==> config.mk <==
export PLATFORM = ihp-sg13g2
export DESIGN_NAME = dilation_layer_sequencer
export DESIGN_NICKNAME = d
export VERILOG_FILES = /design/src/rtl/dilation_seq_pkg.sv /design/src/rtl/dilation_phase_counter.sv /design/src/rtl/dilation_layer_sequencer.sv
export SDC_FILE = /design/constraint.sdc
export NUM_CORES = 1
export LEC_CHECK = 0
export BUFFER_PORTS_ARGS = -buffer_cell sg13g2_buf_2
export CORE_MARGIN = 22
export CORE_UTILIZATION = 54
export CTS_CLUSTER_DIAMETER = 50
export DETAILED_ROUTE_END_ITERATION = 6
export PLACE_DENSITY = 0.81
export SETUP_SLACK_MARGIN = 0.5
export SYNTH_ARGS = -nofsm -noshare
export SYNTH_HDL_FRONTEND = slang
export SYNTH_HIERARCHICAL = 1
export SYNTH_SLANG_ARGS = --single-unit
==> constraint.sdc <==
create_clock -name clk -period 1.69 [get_ports clk]
set_input_delay 0.338 -clock clk [delete_from_list [all_inputs] [get_ports clk]]
set_output_delay 0.338 -clock clk [all_outputs]
set_load 0.02 [all_outputs]
==> src/rtl/dilation_seq_pkg.sv <==
// Shared types and helpers for the dilated-convolution layer sequencer.
// Layer l has dilation 4^l, so it fires when the low 2*l bits of the
// per-sample phase counter are all zero.
package dilation_seq_pkg;

    // Default stack depth and the layer index width that goes with it
    localparam int NUM_LAYERS_DEFAULT = 4;
    localparam int LAYER_W            = $clog2(NUM_LAYERS_DEFAULT);

    // Widest phase counter supported (8 layers -> 2*(8-1) bits)
    localparam int MAX_CNT_W = 14;

    // Sequencer states
    typedef enum logic [2:0] {
        IDLE,
        SHIFT,
        START,
        WAIT,
        DONE
    } seq_state_t;

    // Returns 1 when the given layer fires for the given phase count,
    // i.e. when the low 2*layer bits of the counter are all zero.
    function automatic logic fires(input logic [MAX_CNT_W-1:0] counter,
                                   input int                   layer);
        logic result;
        result = 1'b1;
        for (int i = 0; i < MAX_CNT_W; i++) begin
            if ((i < 2 * layer) && counter[i]) begin
                result = 1'b0;
            end
        end
        return result;
    endfunction

endpackage

==> src/rtl/dilation_phase_counter.sv <==
// Per-sample phase counter for the dilation sequencer. Counts completed
// samples modulo 2^CNT_W and publishes which layers fire for the sample
// currently being processed. Bit 0 of the mask is always set.
module dilation_phase_counter
    import dilation_seq_pkg::*;
#(
    parameter int NUM_LAYERS = 4,
    parameter int CNT_W      = 2 * (NUM_LAYERS - 1)
) (
    input  logic                  clk,
    input  logic                  rst,
    input  logic                  inc,
    output logic [CNT_W-1:0]      cnt,
    output logic [NUM_LAYERS-1:0] fire_mask
);

    logic [CNT_W-1:0] cnt_q;
    logic [CNT_W-1:0] cnt_d;

    // Next count: advance by one per completed sample, wrapping silently
    always_comb begin
        cnt_d = cnt_q;
        if (inc) begin
            cnt_d = cnt_q + CNT_W'(1);
        end
    end

    // Counter register with synchronous reset
    always_ff @(posedge clk) begin
        if (rst) begin
            cnt_q <= '0;
        end else begin
            cnt_q <= cnt_d;
        end
    end

    // Fire mask: layer l fires when the low 2*l counter bits are zero
    always_comb begin
        fire_mask    = '0;
        fire_mask[0] = 1'b1;
        for (int l = 1; l < NUM_LAYERS; l++) begin
            fire_mask[l] = fires(MAX_CNT_W'(cnt_q), l);
        end
    end

    assign cnt = cnt_q;

endmodule

==> src/rtl/dilation_layer_sequencer.sv <==
// Per-sample scheduler for a cached dilated causal convolution stack.
// For every accepted sample it walks the firing layers in order: shift the
// layer's 4-tap activation buffer, start the shared conv unit, wait for it,
// and feed its result into the next layer's buffer. The deepest result is
// published with a one-cycle out_valid pulse.
module dilation_layer_sequencer
    import dilation_seq_pkg::*;
#(
    parameter int W          = 16,
    parameter int NUM_LAYERS = 4,
    parameter int CNT_W      = 2 * (NUM_LAYERS - 1)
) (
    input  logic                          clk,
    input  logic                          rst,
    input  logic                          in_valid,
    input  logic [W-1:0]                  in_data,
    output logic                          in_ready,
    output logic [NUM_LAYERS-1:0]         shift_en,
    output logic [W-1:0]                  shift_data,
    output logic                          conv_start,
    output logic [$clog2(NUM_LAYERS)-1:0] conv_layer,
    input  logic                          conv_done,
    input  logic [W-1:0]                  conv_result,
    output logic                          out_valid,
    output logic [W-1:0]                  out_data,
    output logic [$clog2(NUM_LAYERS)-1:0] out_depth
);

    localparam int LW = $clog2(NUM_LAYERS);
    localparam logic [LW-1:0] LAST_LAYER = LW'(NUM_LAYERS - 1);

    seq_state_t state_q, state_d;
    logic [LW-1:0] layer_q, layer_d;
    logic [W-1:0]  sample_q, sample_d;
    logic [W-1:0]  result_q, result_d;
    logic [W-1:0]  out_data_q, out_data_d;
    logic [LW-1:0] out_depth_q, out_depth_d;

    logic [CNT_W-1:0]      phase_cnt;
    logic [NUM_LAYERS-1:0] fire_mask;
    logic                  next_fires;
    logic                  phase_inc;

    // The phase only advances once a sample has been fully sequenced
    assign phase_inc = (state_q == DONE);

    dilation_phase_counter #(
        .NUM_LAYERS (NUM_LAYERS),
        .CNT_W      (CNT_W)
    ) u_phase_counter (
        .clk       (clk),
        .rst       (rst),
        .inc       (phase_inc),
        .cnt       (phase_cnt),
        .fire_mask (fire_mask)
    );

    // Does the layer after the current one fire for this sample?
    always_comb begin
        next_fires = 1'b0;
        for (int l = 1; l < NUM_LAYERS; l++) begin
            if (int'(layer_q) + 1 == l) begin
                next_fires = fire_mask[l];
            end
        end
    end

    // State and datapath registers, synchronous reset
    always_ff @(posedge clk) begin
        if (rst) begin
            state_q     <= IDLE;
            layer_q     <= '0;
            sample_q    <= '0;
            result_q    <= '0;
            out_data_q  <= '0;
            out_depth_q <= '0;
        end else begin
            state_q     <= state_d;
            layer_q     <= layer_d;
            sample_q    <= sample_d;
            result_q    <= result_d;
            out_data_q  <= out_data_d;
            out_depth_q <= out_depth_d;
        end
    end

    // Next-state and datapath update logic
    always_comb begin
        state_d     = state_q;
        layer_d     = layer_q;
        sample_d    = sample_q;
        result_d    = result_q;
        out_data_d  = out_data_q;
        out_depth_d = out_depth_q;
        unique case (state_q)
            IDLE: begin
                if (in_valid) begin
                    sample_d = in_data;
                    layer_d  = '0;
                    state_d  = SHIFT;
                end
            end
            SHIFT: begin
                state_d = START;
            end
            START: begin
                state_d = WAIT;
            end
            WAIT: begin
                if (conv_done) begin
                    result_d = conv_result;
                    if ((layer_q != LAST_LAYER) && next_fires) begin
                        layer_d = layer_q + LW'(1);
                        state_d = SHIFT;
                    end else begin
                        // Publish now so the values are already valid while
                        // out_valid is high, and hold them until the next DONE
                        out_data_d  = conv_result;
                        out_depth_d = layer_q;
                        state_d     = DONE;
                    end
                end
            end
            DONE: begin
                state_d = IDLE;
            end
            default: begin
                state_d = IDLE;
            end
        endcase
    end

    // Moore outputs decoded from the current state
    always_comb begin
        in_ready   = 1'b0;
        shift_en   = '0;
        shift_data = '0;
        conv_start = 1'b0;
        out_valid  = 1'b0;
        unique case (state_q)
            IDLE: begin
                in_ready = 1'b1;
            end
            SHIFT: begin
                shift_en   = NUM_LAYERS'(1) << layer_q;
                shift_data = (layer_q == '0) ? sample_q : result_q;
            end
            START: begin
                conv_start = 1'b1;
            end
            WAIT: begin
            end
            DONE: begin
                out_valid = 1'b1;
            end
            default: begin
            end
        endcase
    end

    // The layer index is only changed on SHIFT entry, so it is stable from
    // START through WAIT
    assign conv_layer = layer_q;
    assign out_data   = out_data_q;
    assign out_depth  = out_depth_q;

endmodule

# == Yosys cells after proc, flatten, opt, wreduce, memory -nomap -nowiden ==
# Index checks and enable logic that the tools add are counted.
# word_totals
regBits,61
in_bits,36
out_inout_bits,43
wordCells,55
# op_classes
add_sub_neg,3
eq_ne,11
shift,1
mux,23
n_bitwise,1
reduce_logical,9
# op_table
operator,n
$eq A32 B2 Y1 const B,1
$eq A32 B3 Y1 const B,1
$mux W16,2
$mux W1,12
$pmux W3 S4,1
$eq A3 B2 Y1 const B,3
$mux W3,3
$ne A2 B2 Y1 const B,4
$add A6 B1 Y6 const B,1
$mux W2,3
$reduce_and A2 Y1,3
$mux W4,1
$pmux W2 S2,1
$reduce_and A4 Y1,1
$shl A1 B2 Y4 const A,1
$add A2 B1 Y3 const B,1
$eq A3 B1 Y1 const B,1
$eq A3 B3 Y1 const B,1
$logic_not A3 Y1,1
$reduce_and A3 Y1,1
$add A2 B1 Y2 const B,1
$logic_not A2 Y1,1
$reduce_bool A2 Y1,1
$logic_and A1 B1 Y1,1
$not A1 Y1,1

# == Logic depth before layout (Yosys ltp) ==
# Gate-level depths: netlist of run 1.
# logic_depth
ltp_word,11
mapped_depth,7
depth_no_buf,5

# == Modules after synthesis ==
# Netlist of run 1, hierarchy kept.
# by_module_without_submodules
module,instances,cells_per_inst,area_each_um2,seq_area_each_um2
dilation_layer_sequencer,1,317,5100.2,2694.4
dilation_phase_counter,1,31,531.6,293.9

# == Worst setup path after synthesis of run 1 ==
# OpenSTA, ideal clock, no wires.
# synth_timing
path_type,flip-flop to output port
from,"register layer_q[0], in the netlist conv_layer[0]"
to,output shift_data[0]
arrival_ns,0.937
t_required_ns,1.352
path_slack_ns,0.415
path_stages_with_launch,7
path_buffers,2
cell_sequence,dfrbpq_1 > buf_8 > inv_1 > nand2_1 > buf_1 > nand2_1 > a21oi_1
# synth_between
elab_chain_cells,3
# synth_lines
element,line,source
start: declaration,dilation_layer_sequencer.sv:33,"logic [LW-1:0] layer_q, layer_d;"
start signal: assignment,dilation_layer_sequencer.sv:79,layer_q <= layer_d;
$logic_not A2 Y1,dilation_layer_sequencer.sv:146,shift_data = (layer_q == '0) ? sample_q : result_q;
$mux W16,dilation_layer_sequencer.sv:146,
$mux W16,dilation_layer_sequencer.sv:140,unique case (state_q)
end: declaration,dilation_layer_sequencer.sv:19,"output logic [W-1:0] shift_data,"
# Every way passes these cells.

# == Final worst setup path of run 1 ==
# layout_timing
from,register state_q[1]
to,output shift_data[5]
# layout_between
elab_chain_cells,2
# layout_lines
element,line,source
start: declaration,dilation_layer_sequencer.sv:32,"seq_state_t state_q, state_d;"
start signal: assignment,dilation_layer_sequencer.sv:78,state_q <= state_d;
$eq A3 B1 Y1,dilation_layer_sequencer.sv:140,
$mux W16,dilation_layer_sequencer.sv:140,
# Every way passes these cells.

==> summary.md, run 1 <==
| Metric | Value |
|---|---|
| Starting Density | 56.2% |
| Inserted Clock Buffers | 17 |
| Share of the clock period used by the worst path | 87.4% |
| TritonCTS clock tree | built |
| Initial antenna violation count | 0 |
| Fin Setup TNS | 0 ns |
| DR pass1 iterations | 4 |
| # DRC | 0 |
| Row count | 26 |
| Startpoint types | register |
| Setup CP Type | register to primary output |
| Routed len/inst | 25.1 um |
| Share of layout cells above drive strength 1 | 31.7% |
| P_sw | 0.640 mW |
| Die Ht | 146 um |
| Worst-margin pin slew | 0.188 ns |
| Pint | 2.96 mW |
| Worst-Skew Late Latency | 0.33 ns |
| # IOs | 79 |
| Netlist Area Pre-Place | 0.00562 sq mm |
| RSZ-0062 raised after global routing | true |
| Leakage | 183 nW |
| Fin util | 81.7% |
| Horiz. Die Dim | 146 um |
| GRT Total Usage | 7.87% |
| CTS max path bufs | 2 |
| Total wire length | 13,900 um |
| Slowest stage cell, crit path | dfrbpq_2 |
| CTS root buf | buf_4 |
| Finished Cell Area | 0.00817 sq mm |
| Crit path DAT | 1.14 ns |
| Req. time, crit path | 1.35 ns |
| Tmin final | 1.48 ns |
| Core area | 0.0100 sq mm |
| Synthesis-to-layout area growth | 45.2% |
| H-Tree Depth | 4 |
| Max Clock Freq | 0.677 GHz |
| Top cell by count, worst path | buf_8 |
| Critical path's largest stage delay | 0.19 ns |
| First-pass GRT wire length | 18,500 um |
| Slew headroom | 92.5% |
| TAP cells | 0 |
| Clock Skew | 0.00681 ns |
| Initial drt markers | 268 |
| Post-CTS Hold Buffers | 0 |
| CP Cell Sequence | inv_2 -> nand3_1 -> buf_2 -> buf_1 -> buf_8 -> a21oi_2 -> buf_8 |
| Hold/Removal Path Class | input port to register |
| GR Overflow Total | 0 |
| Sw frac | 17.8% |
| Max-cap violations | 0 |
| Pwr Density | 440 mW/mm^2 |
| Crit-path max FO | 4 |
| Commonest non-fill, non-tap cell in the layout | nand2_1 |
| Final Max Tran Viols | 0 |
| Final hold vios | 0 |
| Via count | 3,080 |
| Pin count of the biggest net entering global routing | 17 |
| Mean Syn Cell Area | 16.2 sq um |
| GPL Wtd Cong | 0.554 |
| Input/output buffers | 78 |
| Mapped Cells | 347 |
| Failing checks | fanout limit |
| Die area | 0.0213 sq mm |
| DP Worst Slack | 0.303 ns |
| Drt via density | 5.54 |
| Status | complete, but fails checks |
| Combinational power share | 9.2% |
| Critical Path Sink Type | primary output |
| Commonest non-fill, non-tap cells in the layout | 89 x nand2_1, 73 x buf_2, 61 x tiehi |
| Setup Viol. Count Final | 0 |
| Diode count | 0 |
| Detail Route Antenna Nets | 0 |
| Clock Sinks | 61 |
| Post-Place Cell Area | 0.00681 sq mm |
| Yosys warnings | 4 |
| Net count of the finished layout | 579 |
| Vias in the first global route | 2,811 |
| DPL Wire Length | 9260 um |
| Clock group share of total power | 34.5% |
| Final WS setup | 0.214 ns |
| Max-fanout violation count | 1 |
| Flop pwr share | 56.3% |
| CTS clk-pin slew, worst paths | 0.03 ns |
| Peak supply drop | 3.44 mV |
-- critical path, delay by kind of cell (launching register included) --
family                 cells  cell delay [ns]
AND/OR/NAND/NOR            1             0.08
buffers and inverters      5             0.46
flip-flops                 1             0.19
AO/OA/AOI/OAI              1             0.08
-- area by class of cell --
type,count,area (sq um)
Sequential cell,61,3000
Multi-Input combinational cell,257,2550
Fill cell,393,1830
Timing Repair Buffer,139,1630
Clock buffer,29,479
Tie cell,61,443
Inverter,6,43.5
Clock inverter,3,16.3
-- state kept, by name, summed over array words and instances, names as in the netlist --
register             cells
conv_layer               2
state_q                  3
out_data                16
result_q                16
out_depth                2
u_phase_counter/cnt      6
sample_q                16
-- metrics by stage --
step,std cells,hold slack [ns],power (mW)
after floorplan,406,0.278,2.17
after global placement,493,0.288,2.25
after detailed placement,493,0.292,2.26
after CTS,538,0.171,3.53
after global routing,556,0.162,3.71
final,556,0.180,3.60
-- metal layers --
layer	GRT usage (%)	wire length, um	vias up
Metal4	0	1080	0
Metal1	-	-	1533
Metal2	21.8	7840	1395
Metal3	11.1	5020	152
Metal5	0	0	-
-- worst paths after layout --
| kind | startpoint | end | slack, ns | cells past startpoint |
|---|---|---|---|---|
| setup / recovery | state_q[1] | shift_data[5] | 0.21 | 7 |
| hold / removal | in_data[14] | sample_q[14] | 0.18 | 3 |
| setup reg to reg | conv_layer[0] | out_data[15] | 0.39 | 7 |
| hold reg to reg | result_q[13] | result_q[13] | 0.30 | 2 |
-- timing repair --
item                       in CTS  in global routing
setup buffers                  13                 18
pin swaps                      15                 19
setup endpoints to repair      40                 68
gates resized for setup        53                 49
hold endpoints to repair        0                  0
-- power by group through the flow --
stage / clock network (mW) / registers (mW) / logic (mW)
2_1_floorplan: 0 / 2.04 / 0.133
3_3_place_gp: 0 / 2.04 / 0.210
3_5_place_dp: 0 / 2.04 / 0.215
4_1_cts: 1.25 / 2.02 / 0.259
5_1_grt: 1.33 / 2.02 / 0.355
6_report: 1.24 / 2.02 / 0.331
No activity file was read; power rests on OpenSTA's default activity.
==> inputs of run 2 (changes only) <==
--- a/config.mk
+++ b/config.mk
@@ -10,7 +10,7 @@
 export CORE_UTILIZATION = 54
 export CTS_CLUSTER_DIAMETER = 50
 export DETAILED_ROUTE_END_ITERATION = 6
-export PLACE_DENSITY = 0.81
+export PLACE_DENSITY = 0.92
 export SETUP_SLACK_MARGIN = 0.5
 export SYNTH_ARGS = -nofsm -noshare
 export SYNTH_HDL_FRONTEND = slang
==> run 2 against run 1 <==
Against the previous run: the flow still finishes with violations (fanout limit); wire length down 0.44%; cell count up 2.2%; combinational power up 2%; critical endpoint is now shift_data[3]; clock skew down 0.0021 ns; clock-buffer cell count unchanged; highest routed layer unchanged; sequential share of layout area down 0.59 points; via count down 1.6%; global-route usage up 0.38 points; core utilization up 1.2 points; non-clock buffer count up 12; total power about the same.
==> summary.md, run 2 (synthesized netlist as in run 1, its figures left out) <==
| Metric | Value |
|---|---|
| Leakage | 181 nW (was 183 nW) |
| Pwr Density | 433 mW/mm^2 (was 440 mW/mm^2) |
| Final hold vios | 0 (unchanged) |
| Final Max Tran Viols | 0 (unchanged) |
| TritonCTS clock tree | built (unchanged) |
| Critical Path Sink Type | primary output (unchanged) |
| Req. time, crit path | 1.35 ns (about the same) |
| Input/output buffers | 78 (unchanged) |
| Final WS setup | 0.180 ns (was 0.214 ns) |
| Startpoint types | register (unchanged) |
| Die Ht | 146 um (unchanged) |
| Top Metal Used | Metal4 (unchanged) |
| Share of layout cells above drive strength 1 | 30.1% (was 31.7%) |
| Starting Density | 56.2% (unchanged) |
| CTS clk-pin slew, worst paths | 0.03 ns (about the same) |
| Core area | 0.0100 sq mm (unchanged) |
| Commonest non-fill, non-tap cell in the layout | nand2_1 (unchanged) |
| Slew headroom | 92.4% (was 92.5%) |
| Setup Viol. Count Final | 0 (unchanged) |
| CTS max path bufs | 2 (unchanged) |
| First-pass GRT wire length | 19,300 um (was 18,500 um) |
| Initial antenna violation count | 0 (unchanged) |
| GPL Wtd Cong | 0.591 (was 0.554) |
| GR Overflow Total | 0 (unchanged) |
| CTS root buf | buf_4 (unchanged) |
| Hold/Removal Path Class | input port to register (unchanged) |
| Failing checks | fanout limit (unchanged) |
| H-Tree Depth | 4 (unchanged) |
| Clock Skew | 0.00470 ns (was 0.00681 ns) |
| Fin Setup TNS | 0 ns (unchanged) |
| Commonest non-fill, non-tap cells in the layout | 90 x nand2_1, 68 x buf_2, 61 x tiehi (was 89 x nand2_1, 73 x buf_2, 61 x tiehi) |
| Hold Slack | 0.182 ns (was 0.180 ns) |
| Clock Sinks | 61 (unchanged) |
| Via count | 3,030 (was 3,080) |
| Wire length on Metal4 | 1030 um (was 1080 um) |
| Metal3 wire len | 4980 um (was 5020 um) |
| RSZ-0062 raised after global routing | true (unchanged) |
| Worst-margin pin slew | 0.190 ns (was 0.188 ns) |
| Die area | 0.0213 sq mm (unchanged) |
| Crit path DAT | 1.17 ns (was 1.14 ns) |
| Total wire length | 13,900 um (about the same) |
| Detail Route Antenna Nets | 0 (unchanged) |
| Vias in the first global route | 2,872 (was 2,811) |
| Post-CTS Hold Buffers | 0 (unchanged) |
| Inserted Clock Buffers | 17 (unchanged) |
| Max-fanout violation count | 1 (unchanged) |
| # DRC | 0 (unchanged) |
| Drt via density | 5.33 (was 5.54) |
| DP Worst Slack | 0.271 ns (was 0.303 ns) |
| Net count of the finished layout | 591 (was 579) |
| Row count | 26 (unchanged) |
| Horiz. Die Dim | 146 um (unchanged) |
| TAP cells | 0 (unchanged) |
| Status | complete, but fails checks (unchanged) |
| # IOs | 79 (unchanged) |
| Max-cap violations | 0 (unchanged) |
| Routed len/inst | 24.4 um (was 25.1 um) |
| Diode count | 0 (unchanged) |
| Share of the clock period used by the worst path | 89.4% (was 87.4%) |
| Fillcell total | 363 (was 393) |
| Setup CP Type | register to primary output (unchanged) |
| Worst-Skew Late Latency | 0.33 ns (about the same) |
| Crit-path max FO | 6 (was 4) |
| GRT Total Usage | 8.25% (was 7.87%) |
| Metal2 Wirelength | 7870 um (was 7840 um) |
| Max Clock Freq | 0.662 GHz (was 0.677 GHz) |
| DPL Wire Length | 9700 um (was 9260 um) |
| Synthesis-to-layout area growth | 47.4% (was 45.2%) |
| Pin count of the biggest net entering global routing | 17 (unchanged) |
| Initial drt markers | 207 (was 268) |
| DR pass1 iterations | 4 (unchanged) |
| Tmin final | 1.51 ns (was 1.48 ns) |
| Peak supply drop | 6.63 mV (was 3.44 mV) |
run 2: area by class of cell:
type | count | area [sq um] | share of cell area, %
clock inverter | 3 | 16.3 | 0.197
clock buffer | 29 | 479 | 5.78
inverter | 6 | 47.2 | 0.569
multi-input combinational | 257 | 2550 | 30.8
sequential | 61 | 3000 | 36.1
tie | 61 | 443 | 5.34
timing repair buffer | 151 | 1760 | 21.2
run 2: final timing paths:
path	end	slack [ns]	cells after the start	from
worst min register to register	sample_q[1]	0.30	2	sample_q[1]
worst min-delay path	sample_q[4]	0.18	3	in_data[4]
worst max register to register	sample_q[15]	0.48	9	state_q[2]
worst max-delay path	shift_data[3]	0.18	6	conv_layer[0]
run 2: worst max-delay path, stage by stage, from the launching register on:
cell and delay (ns):
dfrbpq_2 0.20, buf_8 0.08, nor2_2 0.13, buf_2 0.15
nand2_1 0.10, a21oi_2 0.09, buf_8 0.09
run 2: through the flow:
stage / utilization [%] / total power [mW] / cell area (sq um) / cells
floorplan: - / 2.17 / 6110 / 406
global placement: 68.3 / 2.25 / 6830 / 494
detailed placement: 68.3 / 2.26 / 6830 / 494
CTS: 78.8 / 3.54 / 7880 / 544
global route: 82.9 / 3.71 / 8290 / 568
finish: 82.9 / 3.59 / 8290 / 568
run 2: metal layers:
| metal | GRT usage [%] | vias up |
|---|---|---|
| Metal1 | - | 1566 |
| Metal3 | 11.1 | 129 |
| Metal5 | 0 | - |
| Metal4 | 0.216 | 0 |
| Metal2 | 23.2 | 1335 |
run 2: what timing repair did:
action | 4_1_cts | 5_1_grt
gates resized for setup | 60 | 34
endpoints found under the setup margin | 53 | 47
cloned | 0 | 0
setup buffers | 18 | 24
pin swaps | 13 | 11
run 2: power by group:
part	switching [mW]	internal, mW	total, mW
Combinational	0.178	0.161	0.339
Sequential	0.0174	2.01	2.02
Clock	0.435	0.796	1.23
Total	0.631	2.96	3.59
==> inputs of run 3 (changes only) <==
--- a/config.mk
+++ b/config.mk
@@ -5,7 +5,7 @@
 export SDC_FILE = /design/constraint.sdc
 export NUM_CORES = 1
 export LEC_CHECK = 0
-export BUFFER_PORTS_ARGS = -buffer_cell sg13g2_buf_2
+export BUFFER_PORTS_ARGS = -buffer_cell sg13g2_buf_1
 export CORE_MARGIN = 22
 export CORE_UTILIZATION = 54
 export CTS_CLUSTER_DIAMETER = 50
==> run 3 against run 2 <==
Against the previous run: the run still ends with fanout limit unresolved; wire length is 1.5% higher; sequential share of layout area grew 0.50 points; largest cell class unchanged; total power grew 0.21%; clock-buffer cell count unchanged; clock power is essentially flat; largest power group unchanged; sequential cell count unchanged; combinational power about the same.
==> summary.md, run 3 (synthesized netlist as in run 1, its figures left out) <==
| Metric | Value |
|---|---|
| Status | complete, but fails checks (unchanged) |
| Failing checks | fanout limit (unchanged) |
| Worst-margin pin slew | 0.187 ns (was 0.190 ns) |
| First-pass GRT wire length | 19,200 um (was 19,300 um) |
| Synthesis-to-layout area growth | 45.4% (was 47.4%) |
| Post-Place Cell Area | 0.00670 sq mm (was 0.00683 sq mm) |
| Max-fanout violation count | 1 (unchanged) |
| Flop pwr share | 56.2% (was 56.3%) |
| Leakage | 183 nW (was 181 nW) |
| Starting Density | 56.2% (unchanged) |
| Sw frac | 17.9% (was 17.5%) |
| Crit path DAT | 1.18 ns (was 1.17 ns) |
| Final hold vios | 0 (unchanged) |
| Reg2Reg Setup Slack | 0.41 ns (was 0.48 ns) |
| Pin count of the biggest net entering global routing | 17 (unchanged) |
| Critical Path Sink Type | primary output (unchanged) |
| Routed len/inst | 25.1 um (was 24.4 um) |
| Finished Cell Area | 0.00818 sq mm (was 0.00829 sq mm) |
| TAP cells | 0 (unchanged) |
| Metal2 Wirelength | 8020 um (was 7870 um) |
| Via count | 3,071 (was 3,030) |
| DR pass1 iterations | 4 (unchanged) |
| Detail Route Antenna Nets | 0 (unchanged) |
| Net count of the finished layout | 585 (was 591) |
| P_sw | 0.644 mW (was 0.631 mW) |
| Combinational power share | 9.3% (was 9.4%) |
| Dpl cells | 495 (was 494) |
| Die Ht | 146 um (unchanged) |
| Max Clock Freq | 0.660 GHz (was 0.662 GHz) |
| Final Max Tran Viols | 0 (unchanged) |
| Horiz. Die Dim | 146 um (unchanged) |
| Vias in the first global route | 2,844 (was 2,872) |
| Hold Slack | 0.171 ns (was 0.182 ns) |
| Post-route non-filler standard cell count | 562 (was 568) |
| Worst setup path end | shift_data[2] (was shift_data[3]) |
| Fin Setup TNS | 0 ns (unchanged) |
| Metal3 wire len | 5160 um (was 4980 um) |
| Total wire length | 14,100 um (was 13,900 um) |
| Clock group share of total power | 34.5% (was 34.3%) |
| GRT Total Usage | 8.21% (was 8.25%) |
| Inserted Clock Buffers | 17 (unchanged) |
| Worst reg2reg path depth | 9 (unchanged) |
| Slowest stage cell, crit path | dfrbpq_2 (unchanged) |
| Worst-Skew Late Latency | 0.33 ns (about the same) |
| CTS root buf | buf_4 (unchanged) |
| Wire length on Metal4 | 890 um (was 1030 um) |
| Post-CTS Hold Buffers | 0 (unchanged) |
| Core area | 0.0100 sq mm (unchanged) |
| Fin util | 81.8% (was 82.9%) |
| Top cell by count, worst path | buf_2 (was buf_8) |
| Clock Skew | 0.00487 ns (was 0.00470 ns) |
| DPL Wire Length | 9300 um (was 9700 um) |
| TritonCTS clock tree | built (unchanged) |
| R2r startpoint | state_q[2] (unchanged) |
| Initial drt markers | 222 (was 207) |
| Worst reg2reg endpoint | out_data[14] (was sample_q[15]) |
| Pwr Density | 440 mW/mm^2 (was 433 mW/mm^2) |
| Pint | 2.96 mW (about the same) |
| DP Worst Slack | 0.218 ns (was 0.271 ns) |
| Share of layout cells above drive strength 1 | 23.1% (was 30.1%) |
| GPL Wtd Cong | 0.587 (was 0.591) |
| Crit path launch | conv_layer[0] (unchanged) |
| Clock Sinks | 61 (unchanged) |
| CP bufs+invs | 3 (unchanged) |
| CTS clk-pin slew, worst paths | 0.03 ns (about the same) |
| Slew headroom | 92.5% (was 92.4%) |
| Max-cap violations | 0 (unchanged) |
| Final WS setup | 0.175 ns (was 0.180 ns) |
| Commonest non-fill, non-tap cells in the layout | 101 x buf_1, 85 x nand2_1, 61 x tiehi (was 90 x nand2_1, 68 x buf_2, 61 x tiehi) |
| Crit-path max FO | 4 (was 6) |
| Share of the clock period used by the worst path | 89.7% (was 89.4%) |
| Initial antenna violation count | 0 (unchanged) |
| # IOs | 79 (unchanged) |
| Critical path depth in cells | 6 (unchanged) |
| # DRC | 0 (unchanged) |
| Die area | 0.0213 sq mm (unchanged) |
| Tmin final | 1.52 ns (was 1.51 ns) |
| H-Tree Depth | 4 (unchanged) |
| CP Cell Sequence | buf_8 -> nor2_2 -> buf_2 -> nand2_1 -> a21oi_2 -> buf_2 (was buf_8 -> nor2_2 -> buf_2 -> nand2_1 -> a21oi_2 -> buf_8) |
| CP delay by family, top | buffers and inverters (unchanged) |
| Diode count | 0 (unchanged) |
| Input/output buffers | 78 (unchanged) |
| Drt via density | 5.46 (was 5.33) |
| GR Overflow Total | 0 (unchanged) |
| Commonest non-fill, non-tap cell in the layout | buf_1 (was nand2_1) |
| CTS max path bufs | 2 (unchanged) |
| Peak supply drop | 3.99 mV (was 6.63 mV) |
| Setup CP Type | register to primary output (unchanged) |
| Critical path's largest stage delay | 0.22 ns (was 0.20 ns) |
| Hold/Removal Path Class | input port to register (unchanged) |
| Post-layout power | 3.60 mW (was 3.59 mW) |
| Startpoint types | register (unchanged) |
| Setup Viol. Count Final | 0 (unchanged) |
| Req. time, crit path | 1.35 ns (about the same) |
| RSZ-0062 raised after global routing | true (unchanged) |
| Row count | 26 (unchanged) |
-- run 3: cell types whose count changed in the layout (fill, tap and decap cells not counted), sizes merged --
cell and change:
buf -6
-- run 3: how the worst min path moves through the flow --
stage / start / to / slack, ns / cells past startpoint
2_1_floorplan: result_q[0] / result_q[0] / 0.28 / 2
3_3_place_gp: result_q[0] / result_q[0] / 0.28 / 2
3_5_place_dp: result_q[1] / result_q[1] / 0.29 / 2
4_1_cts: in_data[5] / sample_q[5] / 0.16 / 3
5_1_grt: in_data[5] / sample_q[5] / 0.16 / 3
6_report: in_data[9] / sample_q[9] / 0.17 / 3
-- run 3: worst register-to-register path: stages, from the launching register on --
cell and delay (ns):
dfrbpq_2 0.20, buf_2 0.09, buf_8 0.08, buf_1 0.07
buf_1 0.08, nor2b_2 0.07, and2_2 0.13, and2_2 0.16
buf_8 0.11, mux2_1 0.17
-- run 3: cell type report --
| type | instances | area [sq um] |
|---|---|---|
| Fill cell | 375 | 1820 |
| Timing Repair Buffer | 145 | 1620 |
| Tie cell | 61 | 443 |
| Clock inverter | 3 | 16.3 |
| Sequential cell | 61 | 3000 |
| Clock buffer | 29 | 479 |
| Multi-Input combinational cell | 257 | 2580 |
| Inverter | 6 | 43.5 |
-- run 3: power by group through the flow --
stage                     sequential, mW  combinational [mW]  clock (mW)
after CTS                           2.02               0.257        1.25
after global routing                2.02               0.363        1.33
final                               2.02               0.337        1.24
after global placement              2.04               0.200           0
after detailed placement            2.04               0.207           0
after floorplan                     2.04               0.133           0
-- run 3: per-layer routing --
layer   track usage (%)  vias to the layer above  share of wire [%]
Metal1                -                     1535                  -
Metal2             23.6                     1400                 57
Metal3             10.8                      133                 37
Metal4            0.130                        3                6.3
Metal5                0                        -               0.13
-- run 3: what timing repair did --
action | in CTS | in global routing
pin swaps | 14 | 16
endpoints found under the hold margin | 0 | 0
gates resized for setup | 82 | 52
endpoints found under the setup margin | 44 | 67
setup buffers | 17 | 18
